===== src/rtl/uart_frame_pkg.sv =====
// Shared types and constants for the UART receive-side frame controller.
package uart_frame_pkg;

    typedef enum logic [1:0] {
        ST_IDLE   = 2'd0,
        ST_RECV   = 2'd1,
        ST_CHECK  = 2'd2,
        ST_TX_REQ = 2'd3
    } frame_state_t;

    localparam logic [7:0] DEFAULT_HEADER   = 8'hAA;
    localparam logic [7:0] DEFAULT_ACK_BYTE = 8'h06;
    localparam logic [7:0] DEFAULT_NAK_BYTE = 8'h15;

    // Five payload bytes followed by one checksum byte; the header is not counted.
    localparam int FRAME_LEN = 6;
    localparam int TIMER_W   = 16;

    function automatic logic [7:0] sat_inc8(input logic [7:0] value);
        return (value == 8'hFF) ? value : value + 8'd1;
    endfunction

endpackage


===== src/rtl/byte_timeout.sv =====
// Inter-byte silence timer: counts enabled cycles since the last clear and flags
// the cycle whose closing edge is the TIMEOUT_CYC-th edge after that clear.
module byte_timeout
    import uart_frame_pkg::*;
#(
    parameter int TIMEOUT_CYC = 50000
) (
    input  logic clk,
    input  logic rst_n,
    input  logic clear,
    input  logic enable,
    output logic expired
);
    localparam logic [TIMER_W-1:0] LAST_COUNT = TIMER_W'(TIMEOUT_CYC - 1);

    logic [TIMER_W-1:0] count;

    always_ff @(posedge clk or negedge rst_n) begin
        if (!rst_n) begin
            count <= '0;
        end else if (clear) begin
            count <= '0;
        end else if (enable && (count != LAST_COUNT)) begin
            count <= count + TIMER_W'(1);
        end
    end

    assign expired = enable && (count == LAST_COUNT);

endmodule


===== src/rtl/uart_frame_ctrl.sv =====
// Frame controller: hunts for HEADER, collects 5 payload bytes plus checksum and validates them.
// Define UART_FRAME_ACK_EN to answer every checked frame with ACK_BYTE/NAK_BYTE on the shared transmitter.
module uart_frame_ctrl
    import uart_frame_pkg::*;
#(
    parameter logic [7:0] HEADER      = DEFAULT_HEADER,
    parameter int         TIMEOUT_CYC = 50000,
    parameter logic [7:0] ACK_BYTE    = DEFAULT_ACK_BYTE,
    parameter logic [7:0] NAK_BYTE    = DEFAULT_NAK_BYTE
) (
    input  logic        CLK,
    input  logic        RSTn,
    input  logic        RX_Done_Sig,
    input  logic [7:0]  RX_Data,
    input  logic        TX_Done_Sig,
    output logic        TX_En_Sig,
    output logic [7:0]  TX_Data,
    output logic [39:0] Data,
    output logic        Frame_Valid,
    output logic [7:0]  Err_Cnt,
    output logic        Busy
);
    localparam logic [2:0] LAST_IDX = 3'(FRAME_LEN - 1);

    frame_state_t state, state_next;
    logic [2:0]   byte_idx;
    logic [7:0]   sum;
    logic [39:0]  payload;
    logic         start_frame, accept_byte, drop_frame, check_now, frame_good;
    logic         timer_clear, timer_enable, timer_expired;

    assign timer_enable = (state == ST_RECV);
    assign timer_clear  = !timer_enable || RX_Done_Sig;

    byte_timeout #(
        .TIMEOUT_CYC(TIMEOUT_CYC)
    ) u_byte_timeout (
        .clk    (CLK),
        .rst_n  (RSTn),
        .clear  (timer_clear),
        .enable (timer_enable),
        .expired(timer_expired)
    );

    always_ff @(posedge CLK or negedge RSTn) begin
        if (!RSTn) begin
            state <= ST_IDLE;
        end else begin
            state <= state_next;
        end
    end

    // A byte landing on the expiry edge takes priority over the timeout.
    always_comb begin
        state_next  = state;
        start_frame = 1'b0;
        accept_byte = 1'b0;
        drop_frame  = 1'b0;
        check_now   = 1'b0;
        case (state)
            ST_IDLE: begin
                if (RX_Done_Sig && (RX_Data == HEADER)) begin
                    start_frame = 1'b1;
                    state_next  = ST_RECV;
                end
            end
            ST_RECV: begin
                if (RX_Done_Sig) begin
                    accept_byte = 1'b1;
                    if (byte_idx == LAST_IDX) begin
                        state_next = ST_CHECK;
                    end
                end else if (timer_expired) begin
                    drop_frame = 1'b1;
                    state_next = ST_IDLE;
                end
            end
            ST_CHECK: begin
                check_now = 1'b1;
`ifdef UART_FRAME_ACK_EN
                state_next = ST_TX_REQ;
`else
                state_next = ST_IDLE;
`endif
            end
            ST_TX_REQ: begin
`ifdef UART_FRAME_ACK_EN
                if (TX_Done_Sig) begin
                    state_next = ST_IDLE;
                end
`else
                state_next = ST_IDLE;
`endif
            end
            default: state_next = ST_IDLE;
        endcase
    end

    // The running sum includes the checksum byte, so a good frame ends at zero.
    assign frame_good = (sum == 8'd0);

    always_ff @(posedge CLK or negedge RSTn) begin
        if (!RSTn) begin
            byte_idx    <= '0;
            sum         <= '0;
            payload     <= '0;
            Data        <= '0;
            Frame_Valid <= 1'b0;
            Err_Cnt     <= '0;
        end else begin
            Frame_Valid <= 1'b0;
            if (start_frame) begin
                byte_idx <= '0;
                sum      <= '0;
            end
            if (accept_byte) begin
                byte_idx <= byte_idx + 3'd1;
                sum      <= sum + RX_Data;
                if (byte_idx < LAST_IDX) begin
                    payload <= {payload[31:0], RX_Data};
                end
            end
            if (check_now) begin
                if (frame_good) begin
                    Data        <= payload;
                    Frame_Valid <= 1'b1;
                end else begin
                    Err_Cnt <= sat_inc8(Err_Cnt);
                end
            end
            if (drop_frame) begin
                Err_Cnt <= sat_inc8(Err_Cnt);
            end
        end
    end

    assign Busy = (state != ST_IDLE);

`ifdef UART_FRAME_ACK_EN
    logic [7:0] reply_byte;

    always_ff @(posedge CLK or negedge RSTn) begin
        if (!RSTn) begin
            reply_byte <= '0;
        end else if (check_now) begin
            reply_byte <= frame_good ? ACK_BYTE : NAK_BYTE;
        end
    end

    assign TX_En_Sig = (state == ST_TX_REQ);
    assign TX_Data   = reply_byte;
`else
    logic [16:0] unused_tx_cfg;

    assign unused_tx_cfg = {TX_Done_Sig, ACK_BYTE, NAK_BYTE};
    assign TX_En_Sig     = 1'b0;
    assign TX_Data       = 8'h00;
`endif

endmodule


===== config.mk =====
export PLATFORM = ihp-sg13g2
export DESIGN_NAME = uart_frame_ctrl
export DESIGN_NICKNAME = d
export VERILOG_FILES = /design/src/rtl/uart_frame_pkg.sv /design/src/rtl/byte_timeout.sv /design/src/rtl/uart_frame_ctrl.sv
export SDC_FILE = /design/constraint.sdc
export NUM_CORES = 1
export LEC_CHECK = 0
export ABC_AREA = 0
export BUFFER_PORTS_ARGS = -buffer_cell sg13g2_buf_2
export CORE_MARGIN = 20
export CORE_UTILIZATION = 50
export DETAILED_ROUTE_END_ITERATION = 8
export GPL_TIMING_DRIVEN = 0
export PLACE_DENSITY = 0.73
export SLEW_MARGIN = 20
export SYNTH_ARGS = -nofsm -noshare
export SYNTH_HDL_FRONTEND = slang
export SYNTH_SLANG_ARGS = --single-unit

===== constraint.sdc =====
create_clock -name CLK -period 4.6 [get_ports CLK]
set_clock_uncertainty 0.2 [all_clocks]
set_input_delay 0.92 -clock CLK [delete_from_list [all_inputs] [get_ports CLK]]
set_output_delay 0.92 -clock CLK [all_outputs]
set_load 0.03 [all_outputs]

==> results.cfg <==
[outcome]
run_status = complete, but fails checks
violations = fanout limit

[synth]
synthesis.area_sq_um = 9444
synth_area_leader_cell = dfrbpq_1
ys_seq_elements = 118
synth_cell_types = 28
yosys-top-cells-area = dfrbpq_1 61%, mux2_1 15%, buf_1 2.7%
synth_most_common_cell = dfrbpq_1
synthCells = 438
avgSynthCellArea_sq_um = 21.56
synth_top_area_share_pct = 61.21
synth_warnings = 1
ys_seq_area_share_pct = 61.21
yosys-top-cells-count = 118 x dfrbpq_1, 80 x mux2_1, 35 x buf_1, 32 x nor2_1, 28 x nand2_1
synth_flop_cell = dfrbpq_1

[critical_path]
cp-start-kind = input port
cp.depth = 9
cp.arrival_ns = 2.18
critPathKind = input port to register
critPathCaptureType = register
crit_slowest_cell = nand4_1
cpPeakStageDelay_ns = 0.20
crit_path_start = RX_Data[5]
r2r_cells = 8
worst_path_most_repeated_cell = buf_1
worst-path-buf-inv = 4
cp_cell_sequence = buf_1 -> inv_1 -> nor4_1 -> nand4_1 -> and2_1 -> buf_1 -> buf_1 -> a21o_1 -> a21o_1
crit_path_max_fanout = 8
worstPathRequired_ns = 4.71
cp_top_family = simple AND/OR/NAND/NOR gates
r2r-start = u_byte_timeout.count[0]$_DFFE_PN0P_

[placed_design]
io_buffer_count = 55
gp_congestion = 0.5026
place_hpwl_mm = 11.81
dp_cells = 536

[drt]
via_count = 3558
antenna_left = 0
drt_iter0_drc = 125
wl_per_cell_um = 26.62
via_per_inst = 5.980
first_pass_iters = 4
route.detailed.drc = 0
wirelength_mm = 15.84

[floorplan]
tap_cells = 0
dieArea_sq_um = 31480
ioPinCount = 71
placementRows = 35
die_w_um = 177.4
initial_utilization_pct = 52.18
floorplan.core_area_sq_um = 18100
fp.dieH_um = 177.4

[timing]
final_hold_viol_count = 0
rsz0062_at_grt = no
layout_min_cycle_time_ns = 2.077
relSlewSlack_pct = 88.48
setup-violations-final = 0
finalCritPeriodShare_pct = 45.16
setup_tns_ns = 0
max_freq_mhz = 481.4
drv_fanout = 1
fin_hold_ws_ns = 0.09058
worst_slew_pin_slew_ns = 0.2889
finalMaxSlewViolations = 0

[global_routing]
grt_pass1_wl_mm = 25.21
gr-total-overflow = 0
grt_max_degree = 17
antenna_found_initial = 0
grt_pass1_vias = 3812
track_usage_pct = 6.967

[clock_network]
clock_latency_ns = 0.42
root_buffer = buf_4
cts_buffer_depth = 3
postCtsSetupRepairBufs = 0
ctsResizeCount = 0
cts_tree = done
cts.sinks = 118
cts_buffers = 49
clk_pin_slew_ns = 0.03
htreeDepth = 5
ctsHoldBuffers = 0

[min_path]
hp-class = register to register
whs_path_depth = 1
holdCritStartpoint = Err_Cnt[5]$_DFFE_PN0P_

[layout]
fin_cells = 595
drive_gt1_share_pct = 18.15
fillCellCount = 876
nNetsFinal = 599
final_util_pct = 61.69
areaGrowthSynthToFinish_pct = 18.23
antennaDiodeCount = 0
multi_input_area_sq_um = 3328
register_area_sq_um = 5781

[power_and_ir_drop]
powerDensity_nw_per_um2 = 251.6
p_leak_nw = 505.7
power_mw = 2.809
ir_worst_vdd_mv = 2.065

[flow_run]
cap_violations = 0
-- area by class of cell --
type                    instances  area share, %
tie cells                       9         0.5850
plain buffers                  36          2.356
repair buffers                 90          6.744
clock inverters                10         0.4875
clock buffers                  49          7.670
inverters                      12         0.5850
flip-flops and latches        118          51.77
multi-input cells             271          29.80
-- final timing paths --
| path | end | slack, ns |
|---|---|---|
| worst max register to register | Err_Cnt[4]$_DFFE_PN0P_ | 2.69 |
| min in group asynchronous | sum[6]$_DFFE_PN0P_ | 0.77 |
| worst min register to register | Err_Cnt[5]$_DFFE_PN0P_ | 0.09 |
| worst min-delay path | Err_Cnt[5]$_DFFE_PN0P_ | 0.09 |
| max in group asynchronous | payload[2]$_DFFE_PN0P_ | 2.84 |
| worst max-delay path | sum[5]$_DFFE_PN0P_ | 2.52 |
-- layout by cell type (no fill, tap or decap), drive strengths merged --
cell / count
buf: 175
dfrbpq: 118
mux2: 80
nor2: 33
nand2: 28
inv: 22
o21ai: 22
xnor2: 16
nor3: 12
nand3: 11
nand4: 10
xor2: 10
a21o: 9
tielo: 9
a21oi: 8
nor4: 7
nor2b: 6
and2: 6
or2: 3
and3: 3
nand2b: 2
a22oi: 2
or3: 2
a221oi: 1
-- stage by stage --
stage / setup slack (ns) / cell area, sq um
CTS: 2.541 / 11170
finish: 2.523 / 11170
detailed placement: 2.096 / 10260
floorplan: 2.412 / 9502
global route: 2.443 / 11170
global placement: 1.823 / 10000
-- sequential cells by signal, summed over array words and instances, names as in the netlist --
register              flops
Data                     40
payload                  40
u_byte_timeout.count     16
Err_Cnt                   8
sum                       8
byte_idx                  3
state                     2
Frame_Valid               1
-- power by group --
| group | total (mW) | switching [mW] | internal, mW |
|---|---|---|---|
| logic | 0.325 | 0.175 | 0.150 |
| registers | 1.66 | 0.0722 | 1.58 |
| clock network | 0.827 | 0.306 | 0.521 |
| total | 2.81 | 0.553 | 2.26 |
-- routing by layer --
layer / global-route usage (%) / wire length [um] / up-vias
Metal1: - / - / 1902
Metal2: 17.38 / 8517 / 1609
Metal3: 11.20 / 7050 / 45
Metal4: 0 / 263 / 2
Metal5: 0 / 5 / -
-- worst reg2reg max path, delay by kind of cell, from the launching register on --
family	cells	stage delay [ns]
xor gates and xnor gates	1	0.13
AOI/OAI and AO/OA	1	0.18
DFF	1	0.24
buffers and inverters	1	0.14
and+or+nand+nor	5	0.90
-- logic make-up after synthesis --
logic type	share of synthesized area, %
simple gates	11.39
flops	61.21
other cells	0.07685
buf+inv	3.477
mux	15.37
xor+xnor	3.996
compound gates	4.476
Power figures use the tool's default switching activity.
